===== config.mk =====
export PLATFORM = ihp-sg13g2
export DESIGN_NAME = multicycle_control_unit_flat
export DESIGN_NICKNAME = d
export VERILOG_FILES = /design/src/rtl/multicycle_control_unit_if.sv /design/src/rtl/multicycle_control_unit.sv /design/src/flat_wrapper.sv
export SDC_FILE = /design/constraint.sdc
export NUM_CORES = 1
export LEC_CHECK = 0
export BUFFER_PORTS_ARGS = -buffer_cell sg13g2_buf_4
export CORE_MARGIN = 24
export CORE_UTILIZATION = 60
export CTS_CLUSTER_DIAMETER = 80
export CTS_CLUSTER_SIZE = 5
export DETAILED_ROUTE_END_ITERATION = 8
export PLACE_DENSITY = 0.88
export SLEW_MARGIN = 20
export SYNTH_ARGS = -nofsm -noshare
export SYNTH_HDL_FRONTEND = slang
export SYNTH_SLANG_ARGS = --single-unit
export TNS_END_PERCENT = 5

===== constraint.sdc =====
create_clock -name clk -period 2.8 [get_ports clk]
set_input_delay 0.28 -clock clk [delete_from_list [all_inputs] [get_ports clk]]
set_output_delay 0.28 -clock clk [all_outputs]
set_load 0.02 [all_outputs]

===== src/rtl/multicycle_control_unit_if.sv =====
// Bundle between the multi-cycle control FSM and the datapath/memory side.
// Latency: n/a (wiring only). Backpressure: mem_ready from the memory side stalls the FSM.
// Ports: opcode/mem_ready flow into the controller; strobes, selects, trap pulses,
//        retire count and debug state flow out. master = controller, slave = datapath.
interface multicycle_control_unit_if #(
    parameter int OPCODE_W = 6,
    parameter int CNT_W    = 16
);
    logic [OPCODE_W-1:0] opcode;
    logic                mem_ready;

    logic                PCWrite;
    logic                PCWriteCond;
    logic                IorD;
    logic                MemRead;
    logic                MemWrite;
    logic                MemToReg;
    logic                IRWrite;
    logic                RegWrite;
    logic                RegDst;
    logic                ALUSrcA;
    logic [1:0]          ALUSrcB;
    logic [1:0]          ALUOp;
    logic [1:0]          PCSource;

    logic                illegal_op;
    logic                mem_fault;
    logic                instr_done;
    logic [CNT_W-1:0]    instr_count;
    logic [3:0]          state;

    modport master (
        input  opcode, mem_ready,
        output PCWrite, PCWriteCond, IorD, MemRead, MemWrite, MemToReg, IRWrite,
               RegWrite, RegDst, ALUSrcA, ALUSrcB, ALUOp, PCSource,
               illegal_op, mem_fault, instr_done, instr_count, state
    );

    modport slave (
        output opcode, mem_ready,
        input  PCWrite, PCWriteCond, IorD, MemRead, MemWrite, MemToReg, IRWrite,
               RegWrite, RegDst, ALUSrcA, ALUSrcB, ALUOp, PCSource,
               illegal_op, mem_fault, instr_done, instr_count, state
    );
endinterface


===== src/rtl/multicycle_control_unit.sv =====
// Multi-cycle MIPS main control FSM with illegal-opcode and memory-timeout traps.
// Latency: beq/j 3, R/addi/sw 4, lw 5 cycles when mem_ready is always high.
// Backpressure: FETCH/MEMRD/MEMWR hold until mem_ready; traps after WAIT_MAX cycles (0 = never).
// Ports: clk, reset (sync, active-high), bus (master modport): opcode/mem_ready in;
//        datapath strobes/selects, illegal_op/mem_fault/instr_done pulses, instr_count, state out.
module multicycle_control_unit #(
    parameter int OPCODE_W    = 6,
    parameter int ENABLE_ADDI = 1,
    parameter int WAIT_MAX    = 15,
    parameter int CNT_W       = 16
) (
    input  logic                      clk,
    input  logic                      reset,
    multicycle_control_unit_if.master bus
);
    localparam int WCNT_W = (WAIT_MAX > 1) ? $clog2(WAIT_MAX) : 1;
    localparam logic [WCNT_W-1:0] WAIT_LAST = WCNT_W'(WAIT_MAX - 1);

    localparam logic [OPCODE_W-1:0] OP_RTYPE = OPCODE_W'(6'b000000);
    localparam logic [OPCODE_W-1:0] OP_LW    = OPCODE_W'(6'b100011);
    localparam logic [OPCODE_W-1:0] OP_SW    = OPCODE_W'(6'b101011);
    localparam logic [OPCODE_W-1:0] OP_BEQ   = OPCODE_W'(6'b000100);
    localparam logic [OPCODE_W-1:0] OP_J     = OPCODE_W'(6'b000010);
    localparam logic [OPCODE_W-1:0] OP_ADDI  = OPCODE_W'(6'b001000);

    typedef enum logic [3:0] {
        FETCH  = 4'd0,  DECODE = 4'd1,  MEMADR = 4'd2,  MEMRD  = 4'd3,
        MEMWB  = 4'd4,  MEMWR  = 4'd5,  EXEC   = 4'd6,  RWB    = 4'd7,
        BRANCH = 4'd8,  JUMP   = 4'd9,  ADDIEX = 4'd10, ADDIWB = 4'd11,
        TRAP   = 4'd12
    } state_t;

    state_t            st;
    logic [WCNT_W-1:0] wait_cnt;
    logic              cause_fault;   // latched trap cause: 1 = mem timeout, 0 = illegal opcode
    logic [CNT_W-1:0]  count;
    logic              waiting;
    logic              timeout;
    logic              done;

    assign waiting = (st == FETCH) || (st == MEMRD) || (st == MEMWR);
    // mem_ready in the last allowed cycle still completes the access.
    assign timeout = (WAIT_MAX > 0) && waiting && !bus.mem_ready && (wait_cnt == WAIT_LAST);
    assign done    = (st == MEMWB) || (st == RWB) || (st == BRANCH) || (st == JUMP) ||
                     (st == ADDIWB) || ((st == MEMWR) && bus.mem_ready);

    always_ff @(posedge clk) begin
        if (reset) begin
            st          <= FETCH;
            wait_cnt    <= '0;
            count       <= '0;
            cause_fault <= 1'b0;
        end else begin
            if (done)
                count <= count + CNT_W'(1);

            // Outside the memory states the counter sits at zero, so every entry starts fresh.
            if (waiting && !bus.mem_ready)
                wait_cnt <= wait_cnt + WCNT_W'(1);
            else
                wait_cnt <= '0;

            case (st)
                FETCH, MEMRD, MEMWR: begin
                    if (bus.mem_ready) begin
                        if (st == FETCH)      st <= DECODE;
                        else if (st == MEMRD) st <= MEMWB;
                        else                  st <= FETCH;
                    end else if (timeout) begin
                        st          <= TRAP;
                        cause_fault <= 1'b1;
                    end
                end
                DECODE: begin
                    if (bus.opcode == OP_RTYPE)                         st <= EXEC;
                    else if (bus.opcode == OP_LW || bus.opcode == OP_SW) st <= MEMADR;
                    else if (bus.opcode == OP_BEQ)                      st <= BRANCH;
                    else if (bus.opcode == OP_J)                        st <= JUMP;
                    else if (ENABLE_ADDI != 0 && bus.opcode == OP_ADDI) st <= ADDIEX;
                    else begin
                        st          <= TRAP;
                        cause_fault <= 1'b0;
                    end
                end
                MEMADR: begin
                    // Opcode is re-sampled here; a value that is neither lw nor sw traps.
                    if (bus.opcode == OP_LW)      st <= MEMRD;
                    else if (bus.opcode == OP_SW) st <= MEMWR;
                    else begin
                        st          <= TRAP;
                        cause_fault <= 1'b0;
                    end
                end
                EXEC:    st <= RWB;
                ADDIEX:  st <= ADDIWB;
                default: st <= FETCH;   // MEMWB, RWB, BRANCH, JUMP, ADDIWB, TRAP
            endcase
        end
    end

    assign bus.state       = st;
    assign bus.instr_count = reset ? '0 : count;

    always_comb begin
        bus.PCWrite     = 1'b0;
        bus.PCWriteCond = 1'b0;
        bus.IorD        = 1'b0;
        bus.MemRead     = 1'b0;
        bus.MemWrite    = 1'b0;
        bus.MemToReg    = 1'b0;
        bus.IRWrite     = 1'b0;
        bus.RegWrite    = 1'b0;
        bus.RegDst      = 1'b0;
        bus.ALUSrcA     = 1'b0;
        bus.ALUSrcB     = 2'b00;
        bus.ALUOp       = 2'b00;
        bus.PCSource    = 2'b00;
        bus.illegal_op  = 1'b0;
        bus.mem_fault   = 1'b0;
        bus.instr_done  = 1'b0;
        if (!reset) begin
            bus.instr_done = done;
            case (st)
                FETCH: begin
                    bus.MemRead = 1'b1;
                    bus.ALUSrcB = 2'b01;
                    bus.IRWrite = bus.mem_ready;
                    bus.PCWrite = bus.mem_ready;
                end
                DECODE: bus.ALUSrcB = 2'b11;
                MEMADR, ADDIEX: begin
                    bus.ALUSrcA = 1'b1;
                    bus.ALUSrcB = 2'b10;
                end
                MEMRD: begin
                    bus.MemRead = 1'b1;
                    bus.IorD    = 1'b1;
                end
                MEMWB: begin
                    bus.RegWrite = 1'b1;
                    bus.MemToReg = 1'b1;
                end
                MEMWR: begin
                    bus.MemWrite = 1'b1;
                    bus.IorD     = 1'b1;
                end
                EXEC: begin
                    bus.ALUSrcA = 1'b1;
                    bus.ALUOp   = 2'b10;
                end
                RWB: begin
                    bus.RegWrite = 1'b1;
                    bus.RegDst   = 1'b1;
                end
                BRANCH: begin
                    bus.ALUSrcA     = 1'b1;
                    bus.ALUOp       = 2'b01;
                    bus.PCWriteCond = 1'b1;
                    bus.PCSource    = 2'b01;
                end
                JUMP: begin
                    bus.PCWrite  = 1'b1;
                    bus.PCSource = 2'b10;
                end
                ADDIWB:  bus.RegWrite = 1'b1;
                TRAP: begin
                    bus.illegal_op = !cause_fault;
                    bus.mem_fault  = cause_fault;
                end
                default: ;
            endcase
        end
    end
endmodule

===== src/flat_wrapper.sv =====
// flat-port wrapper written by rule: the top's interface ports become plain ports
module multicycle_control_unit_flat 
#(
    parameter int OPCODE_W    = 6,
    parameter int ENABLE_ADDI = 1,
    parameter int WAIT_MAX    = 15,
    parameter int CNT_W       = 16
)
  (clk, reset, bus_opcode, bus_mem_ready, bus_PCWrite, bus_PCWriteCond, bus_IorD, bus_MemRead, bus_MemWrite, bus_MemToReg, bus_IRWrite, bus_RegWrite, bus_RegDst, bus_ALUSrcA, bus_ALUSrcB, bus_ALUOp, bus_PCSource, bus_illegal_op, bus_mem_fault, bus_instr_done, bus_instr_count, bus_state);
  multicycle_control_unit_if #(.OPCODE_W(OPCODE_W), .CNT_W(CNT_W)) bus_i ();
  input  logic clk;
  input  logic reset;
  input wire logic [$bits(bus_i.opcode)-1:0] bus_opcode;
  input wire logic [$bits(bus_i.mem_ready)-1:0] bus_mem_ready;
  output wire logic [$bits(bus_i.PCWrite)-1:0] bus_PCWrite;
  output wire logic [$bits(bus_i.PCWriteCond)-1:0] bus_PCWriteCond;
  output wire logic [$bits(bus_i.IorD)-1:0] bus_IorD;
  output wire logic [$bits(bus_i.MemRead)-1:0] bus_MemRead;
  output wire logic [$bits(bus_i.MemWrite)-1:0] bus_MemWrite;
  output wire logic [$bits(bus_i.MemToReg)-1:0] bus_MemToReg;
  output wire logic [$bits(bus_i.IRWrite)-1:0] bus_IRWrite;
  output wire logic [$bits(bus_i.RegWrite)-1:0] bus_RegWrite;
  output wire logic [$bits(bus_i.RegDst)-1:0] bus_RegDst;
  output wire logic [$bits(bus_i.ALUSrcA)-1:0] bus_ALUSrcA;
  output wire logic [$bits(bus_i.ALUSrcB)-1:0] bus_ALUSrcB;
  output wire logic [$bits(bus_i.ALUOp)-1:0] bus_ALUOp;
  output wire logic [$bits(bus_i.PCSource)-1:0] bus_PCSource;
  output wire logic [$bits(bus_i.illegal_op)-1:0] bus_illegal_op;
  output wire logic [$bits(bus_i.mem_fault)-1:0] bus_mem_fault;
  output wire logic [$bits(bus_i.instr_done)-1:0] bus_instr_done;
  output wire logic [$bits(bus_i.instr_count)-1:0] bus_instr_count;
  output wire logic [$bits(bus_i.state)-1:0] bus_state;
  assign bus_i.opcode = bus_opcode;
  assign bus_i.mem_ready = bus_mem_ready;
  assign bus_PCWrite = bus_i.PCWrite;
  assign bus_PCWriteCond = bus_i.PCWriteCond;
  assign bus_IorD = bus_i.IorD;
  assign bus_MemRead = bus_i.MemRead;
  assign bus_MemWrite = bus_i.MemWrite;
  assign bus_MemToReg = bus_i.MemToReg;
  assign bus_IRWrite = bus_i.IRWrite;
  assign bus_RegWrite = bus_i.RegWrite;
  assign bus_RegDst = bus_i.RegDst;
  assign bus_ALUSrcA = bus_i.ALUSrcA;
  assign bus_ALUSrcB = bus_i.ALUSrcB;
  assign bus_ALUOp = bus_i.ALUOp;
  assign bus_PCSource = bus_i.PCSource;
  assign bus_illegal_op = bus_i.illegal_op;
  assign bus_mem_fault = bus_i.mem_fault;
  assign bus_instr_done = bus_i.instr_done;
  assign bus_instr_count = bus_i.instr_count;
  assign bus_state = bus_i.state;
  multicycle_control_unit #(.OPCODE_W(OPCODE_W), .ENABLE_ADDI(ENABLE_ADDI), .WAIT_MAX(WAIT_MAX), .CNT_W(CNT_W)) u_core (.clk(clk), .reset(reset), .bus(bus_i));
endmodule

==> results of run 1 <==
path summary, 6_finish.rpt:
kind / end / start / cells after the start / slack, ns
worst min register to register: u_core.count[15]$_SDFFE_PP0P_ / u_core.count[15]$_SDFFE_PP0P_ / 2 / 0.33
worst min-delay path: u_core.bus.state[0]$_SDFFE_PP0P_ / reset / 2 / 0.22
worst max-delay path: bus_PCWrite / u_core.bus.state[1]$_SDFFE_PP0P_ / 6 / 1.07
worst max register to register: u_core.count[14]$_SDFFE_PP0P_ / u_core.bus.state[2]$_SDFFE_PP0P_ / 9 / 1.09
metal layers:
layer	GRT usage [%]	wire (um)
Metal5	0	0
Metal4	0	142
Metal3	9.770	3028
Metal2	16.59	3788
through the flow:
step | power [W] | worst slack [ns] | utilization [%] | std cells
6_report | 0.0008785 | 1.074 | 79.56 | 314
5_1_grt | 0.0009185 | 0.9346 | 79.56 | 314
4_1_cts | 0.0008794 | 1.062 | 79.56 | 314
3_5_place_dp | 0.0007314 | 1.128 | 77.89 | 306
3_3_place_gp | 0.0007287 | 1.229 | 77.89 | 306
2_1_floorplan | 0.0006642 | 1.454 | - | 258
cells in the mapped netlist, types with 2 or more instances:
cell type / count
nor3_2: 3
a22oi_1: 2
buf_4: 2
a21o_1: 3
mux2_1: 6
nand3b_1: 5
or2_1: 4
nand2b_1: 5
nand4_1: 3
nor2b_1: 16
dfrbpq_1: 25
nor2b_2: 2
buf_8: 3
nor3_1: 13
o21ai_1: 19
nand2_1: 10
and4_1: 4
and2_1: 4
and3_1: 4
xnor2_1: 3
buf_1: 11
inv_1: 8
a221oi_1: 3
nand3_1: 6
nor4_1: 5
xor2_1: 6
a21oi_1: 19
or3_1: 12
nor2_1: 23
layout make-up:
cell class | count | area [um^2]
tie | 25 | 181.4
fill | 265 | 1092
clock inverter | 3 | 16.33
timing repair buffer | 65 | 812.9
sequential | 25 | 1225
inverter | 8 | 43.55
multi-input combinational | 183 | 1900
clock buffer | 5 | 72.58
worst max-delay path: cells and delay by family (launching register included):
kind,cells,cell delay [ns]
DFF,1,0.22
and+or+nand+nor,3,0.60
buffers and inverters,3,0.43
state kept, by name (all words and copies together), names as in the netlist:
name / count
u_core.count: 16
u_core.wait_cnt: 4
u_core.cause_fault: 1
u_core.bus.state: 4
power breakdown:
part	total, W	switching [W]	internal, W
logic	0.000208	0.000122	0.0000861
registers	0.000521	0.0000143	0.000506
clock network	0.000150	0.0000808	0.0000693
total	0.000879	0.000217	0.000662
logic make-up (layout without fill, tap and decap cells):
family	count (synthesis)	in the layout	share of synthesized area (%)
AND/OR/NAND/NOR	121	121	35.60
other	1	25	0.2158
flip-flops	25	25	36.41
AO/OA/AOI/OAI	47	47	13.75
multiplexers	6	6	3.236
XOR/XNOR	9	9	3.884
buffers and inverters	25	81	6.904
==> flow_summary.json, run 1 <==
{
  "drt_iter0_drc": 126,
  "syn_inst": 234,
  "nNetsFinal": 322,
  "cpMaxStageDelayCell": "nand2b_1",
  "die_area_um2": 15100,
  "design_area_um2": 4251,
  "htree_levels": 2,
  "clock_skew_ns": 0.006324,
  "path_class": "reg -> out",
  "period_share_pct": 61.65,
  "place_area_um2": 4162,
  "num_vias": 1788,
  "tap_cells": 0,
  "die_x_um": 122.9,
  "path_clk_slew_ns": 0.05,
  "drc_errors": 0,
  "p_leak_nw": 88.83,
  "fp.coreArea_um2": 5343,
  "cp_slowest_stage_delay_ns": 0.23,
  "maxSlewHeadroom_pct": 86.55,
  "grt_pass1_vias": 1853,
  "cts_setup_buffers": 0,
  "fin_crit_ns": 1.726,
  "area_growth_pct": 26.38,
  "ys_seq_area_share_pct": 36.41,
  "drt.antenna.violating_nets": 0,
  "netlist_area_um2": 3364,
  "tightest_slew_ns": 0.3372,
  "grt_overflow": 0,
  "path_max_fanout": 8,
  "synth_top_area_share_pct": 36.41,
  "initial_core_util_pct": 62.95,
  "synth_top_flop_cell": "dfrbpq_1",
  "hold_ws_ns": 0.2232,
  "report.final.slew_viol_count": 0,
  "wl_per_cell_um": 22.16,
  "ctsResizeCount": 0,
  "die-height_um": 122.9,
  "synth_area_leaders": "dfrbpq_1, a21oi_1, o21ai_1",
  "ys_types": 34,
  "first_pass_iters": 4,
  "clk_latency_ns": 0.20,
  "layout_commonest_cell": "buf_4",
  "gp_congestion": 0.4990,
  "crit_path_start_kind": "flip-flop",
  "root_buffer": "buf_4",
  "n_antenna_cell": 0,
  "grt_pass1_wl_mm": 11.45,
  "cts_max_path_buffers": 2,
  "worstPathArrival_ns": 1.45,
  "required_ns": 2.52,
  "drt_wl_total_mm": 6.958,
  "drv_fanout": 0,
  "globalRouteTotalUtil_pct": 6.390,
  "antenna_found_initial": 0,
  "cpMostUsedCell": "buf_1",
  "tns_ns": 0,
  "yosysTopAreaCell": "dfrbpq_1",
  "dp_hpwl_mm": 5.694,
  "yosysWarnings": 1,
  "grt_max_degree": 9,
  "max_cap_violations": 0,
  "power.density_nw_per_um2": 206.7,
  "rsz0062_at_grt": "false",
  "layout-drive-gt1-share_pct": 18.79,
  "ir_worst_vdd_mv": 1.711,
  "path_cells": "buf_1, buf_1, nand2b_1, nor4_1, or2_1, buf_4",
  "outcome": "finished clean",
  "hold_path_class": "in -> reg",
  "routed_via_density": 5.694,
  "cts_tree": "done",
  "std_cell_rows": 19,
  "io_buffers": 47,
  "ys_ff_latch": 25,
  "setup_viol": 0,
  "final_cell_mix": "buf_4, dfrbpq_1, tiehi, nor2_1",
  "cts_made_buffers": 5,
  "synth.avg_cell_area_um2": 14.38,
  "cp-end-kind": "primary output",
  "io_pins": 48,
  "clock_sinks": 25,
  "cts_hold_buf": 0,
  "hold_violations": 0,
  "max_freq_mhz": 579.3
}
No activity file was read; power rests on OpenSTA's default activity.
==> run 2, diff against run 1 <==
--- a/config.mk
+++ b/config.mk
@@ -5,13 +5,14 @@
 export SDC_FILE = /design/constraint.sdc
 export NUM_CORES = 1
 export LEC_CHECK = 0
+export ABC_AREA = 1
 export BUFFER_PORTS_ARGS = -buffer_cell sg13g2_buf_4
 export CORE_MARGIN = 24
-export CORE_UTILIZATION = 60
+export CORE_UTILIZATION = 48
 export CTS_CLUSTER_DIAMETER = 80
 export CTS_CLUSTER_SIZE = 5
 export DETAILED_ROUTE_END_ITERATION = 8
-export PLACE_DENSITY = 0.88
+export PLACE_DENSITY = 0.77
 export SLEW_MARGIN = 20
 export SYNTH_ARGS = -nofsm -noshare
 export SYNTH_HDL_FRONTEND = slang
==> constraint.sdc (replaced) <==
create_clock -name clk -period 1.4 [get_ports clk]
set_input_delay 0.14 -clock clk [delete_from_list [all_inputs] [get_ports clk]]
set_output_delay 0.14 -clock clk [all_outputs]
set_load 0.02 [all_outputs]
==> run 2 against run 1 <==
Effect of this change:
- design area shrank 6.6%
- cell count grew 3.2%
- sequential power grew 120%
- total power grew to 2.8 times the previous value
- synthesized cell count shrank 2.1%
==> flow_summary.json, run 2 <==
{
  "outcome": "finished clean",
  "io_buffers": 47,
  "dp_hpwl_mm": 5.481,
  "drt.antenna.violating_nets": 0,
  "drv_fanout": 0,
  "grt_overflow": 0,
  "grt_pass1_wl_mm": 10.20,
  "worst-r2r-setup-slack_ns": 0.03,
  "ys_types": 24,
  "ys_ff_latch": 25,
  "r2r_start": "u_core.bus.state[2]$_SDFFE_PP0P_",
  "drc_errors": 0,
  "root_buffer": "buf_4",
  "timing.rr.end": "u_core.count[15]$_SDFFE_PP0P_",
  "drt_wl_total_mm": 6.342,
  "tightest_slew_ns": 0.2404,
  "grt_max_degree": 9,
  "yosysWarnings": 1,
  "die_area_um2": 15740,
  "path_max_fanout": 4,
  "synth.most_common_cell": "nor2_1",
  "num_vias": 1669,
  "htree_levels": 2,
  "layout-drive-gt1-share_pct": 23.15,
  "cts_tree": "done",
  "final_cell_mix": "buf_4, nor2_1, inv_1, nor3_1, tiehi",
  "die_x_um": 125.5,
  "p_leak_nw": 116.8,
  "cts_max_path_buffers": 2,
  "clk_latency_ns": 0.19,
  "synth_top_area_share_pct": 42.51,
  "ys_top_cells_by_count": "nor2_1, inv_1, nor3_1",
  "maxSlewHeadroom_pct": 90.41,
  "required_ns": 1.48,
  "path_class": "reg -> reg",
  "drt_iter0_drc": 110,
  "yosysTopAreaCell": "dfrbpq_1",
  "ys_seq_area_share_pct": 42.51,
  "ir_worst_vdd_mv": 8.932,
  "clock_skew_ns": 0.005200,
  "synth_top_flop_cell": "dfrbpq_1",
  "fin_crit_ns": 1.369,
  "area_growth_pct": 37.85,
  "syn_inst": 229,
  "tns_ns": 0,
  "hold_path_class": "in -> reg",
  "globalRouteTotalUtil_pct": 5.670,
  "synth_area_leaders": "dfrbpq_1, nor2_1, nor3_1",
  "crit_path_start_kind": "flip-flop",
  "cts_hold_buf": 0,
  "clock_sinks": 25,
  "max_cap_violations": 0,
  "period_share_pct": 97.77,
  "hp-start": "reset",
  "n_antenna_cell": 0,
  "antenna_found_initial": 0,
  "routed_via_density": 5.151,
  "dp_cells": 316,
  "num-fill-cells": 306,
  "gp_congestion": 0.5697,
  "setup_viol": 0,
  "worstPathArrival_ns": 1.44,
  "power.density_nw_per_um2": 625.8,
  "regMostFlops": "u_core.count",
  "hold_depth": 3,
  "rsz0062_at_grt": "true",
  "tap_cells": 0,
  "layout_commonest_cell": "buf_4",
  "synth.avg_cell_area_um2": 12.58,
  "die-height_um": 125.5,
  "cts_made_buffers": 5,
  "fp.coreArea_um2": 5550,
  "initial_core_util_pct": 51.91,
  "nNetsFinal": 332,
  "report.final.slew_viol_count": 0,
  "netlist_area_um2": 2881,
  "first_pass_iters": 4,
  "hold_violations": 0,
  "largest_reg_flops": 16,
  "io_pins": 48,
  "cp-end-kind": "flip-flop",
  "layout.cells.non_filler": 324,
  "r2r_cells": 13,
  "wl_per_cell_um": 19.57,
  "path_clk_slew_ns": 0.05,
  "grt_pass1_vias": 1722,
  "max_freq_mhz": 730.6,
  "std_cell_rows": 19,
  "holdPathEnd": "u_core.bus.state[0]$_SDFFE_PP0P_"
}
[run 2: cell count changes in the layout (fill, tap and decap cells not counted), sizes merged, moves of 12 or more]
cell and change:
nor2 +24, nand2 +14, nor3 +15, inv +32, or3 -12
[run 2: worst max-delay path, stage by stage (launching register included)]
cell and delay (ns):
dfrbpq_2 0.21, inv_4 0.03, nor2_2 0.07, nand2_2 0.06
nand2_2 0.04, nand2_2 0.06, nand2_2 0.04, nand3_1 0.10
nor3_2 0.10, nand3_1 0.16, nor3_2 0.17, nand2_2 0.08
nand2_2 0.04, nor2b_2 0.09
[run 2: cell type report]
class	count	area (um^2)	area share (%)
clock inverters	3	16.33	0.4111
multi-input cells	156	1392	35.04
clock buffers	5	72.58	1.827
repair buffers	70	849.1	21.38
flip-flops and latches	25	1230	30.97
tie cells	25	181.4	4.568
inverters	40	230.4	5.802
[run 2: cell families (layout without fill, tap and decap cells)]
group           after synthesis  count (layout)  synth area share (%)
simple gates                131             131                 39.29
compound gates               24              24                 7.746
other cells                   1              25                0.2519
buf+inv                      47             118                 9.698
flops                        25              25                 42.51
xor+xnor                      1               1                0.5038
[run 2: through the flow]
step           hold slack, ns  worst slack (ns)  util, %  instance area [um^2]  power, W
3_5_place_dp           0.2775           0.04000    69.50                  3857  0.002177
5_1_grt                0.2410          -0.08865    71.56                  3972  0.002646
3_3_place_gp           0.2769            0.1042    69.50                  3857  0.002162
4_1_cts                0.2232          0.006008    71.10                  3946  0.002482
2_1_floorplan          0.2578          -0.06896        -                  3059  0.001732
6_report               0.2378           0.03125    71.56                  3972  0.002486
[run 2: repair_timing]
item	in CTS	in global routing
setup buffers	0	0
resized for setup	0	7
setup endpoints to repair	0	13
[run 2: how the worst max path moves through the flow]
stage                                     start                             to  slack [ns]
6_report       u_core.bus.state[2]$_SDFFE_PP0P_  u_core.count[15]$_SDFFE_PP0P_        0.03
3_3_place_gp   u_core.bus.state[1]$_SDFFE_PP0P_  u_core.count[15]$_SDFFE_PP0P_        0.10
3_5_place_dp   u_core.bus.state[1]$_SDFFE_PP0P_  u_core.count[15]$_SDFFE_PP0P_        0.04
5_1_grt        u_core.bus.state[2]$_SDFFE_PP0P_  u_core.count[15]$_SDFFE_PP0P_       -0.09
4_1_cts        u_core.bus.state[2]$_SDFFE_PP0P_                    bus_PCWrite       0.006
2_1_floorplan  u_core.bus.state[1]$_SDFFE_PP0P_  u_core.count[15]$_SDFFE_PP0P_       -0.07
[run 2: where the power goes]
part           total [W]  internal (W)  switching (W)
clock           0.000302      0.000139       0.000163
sequential       0.00115       0.00110      0.0000460
combinational    0.00104      0.000411       0.000626
[run 2: per-layer routing]
layer / vias up / global-route usage [%] / routed length [um]
Metal5: - / 0 / 8
Metal4: 2 / 0 / 61
Metal3: 16 / 9.910 / 3115
Metal2: 734 / 13.10 / 3156
Metal1: 917 / - / -
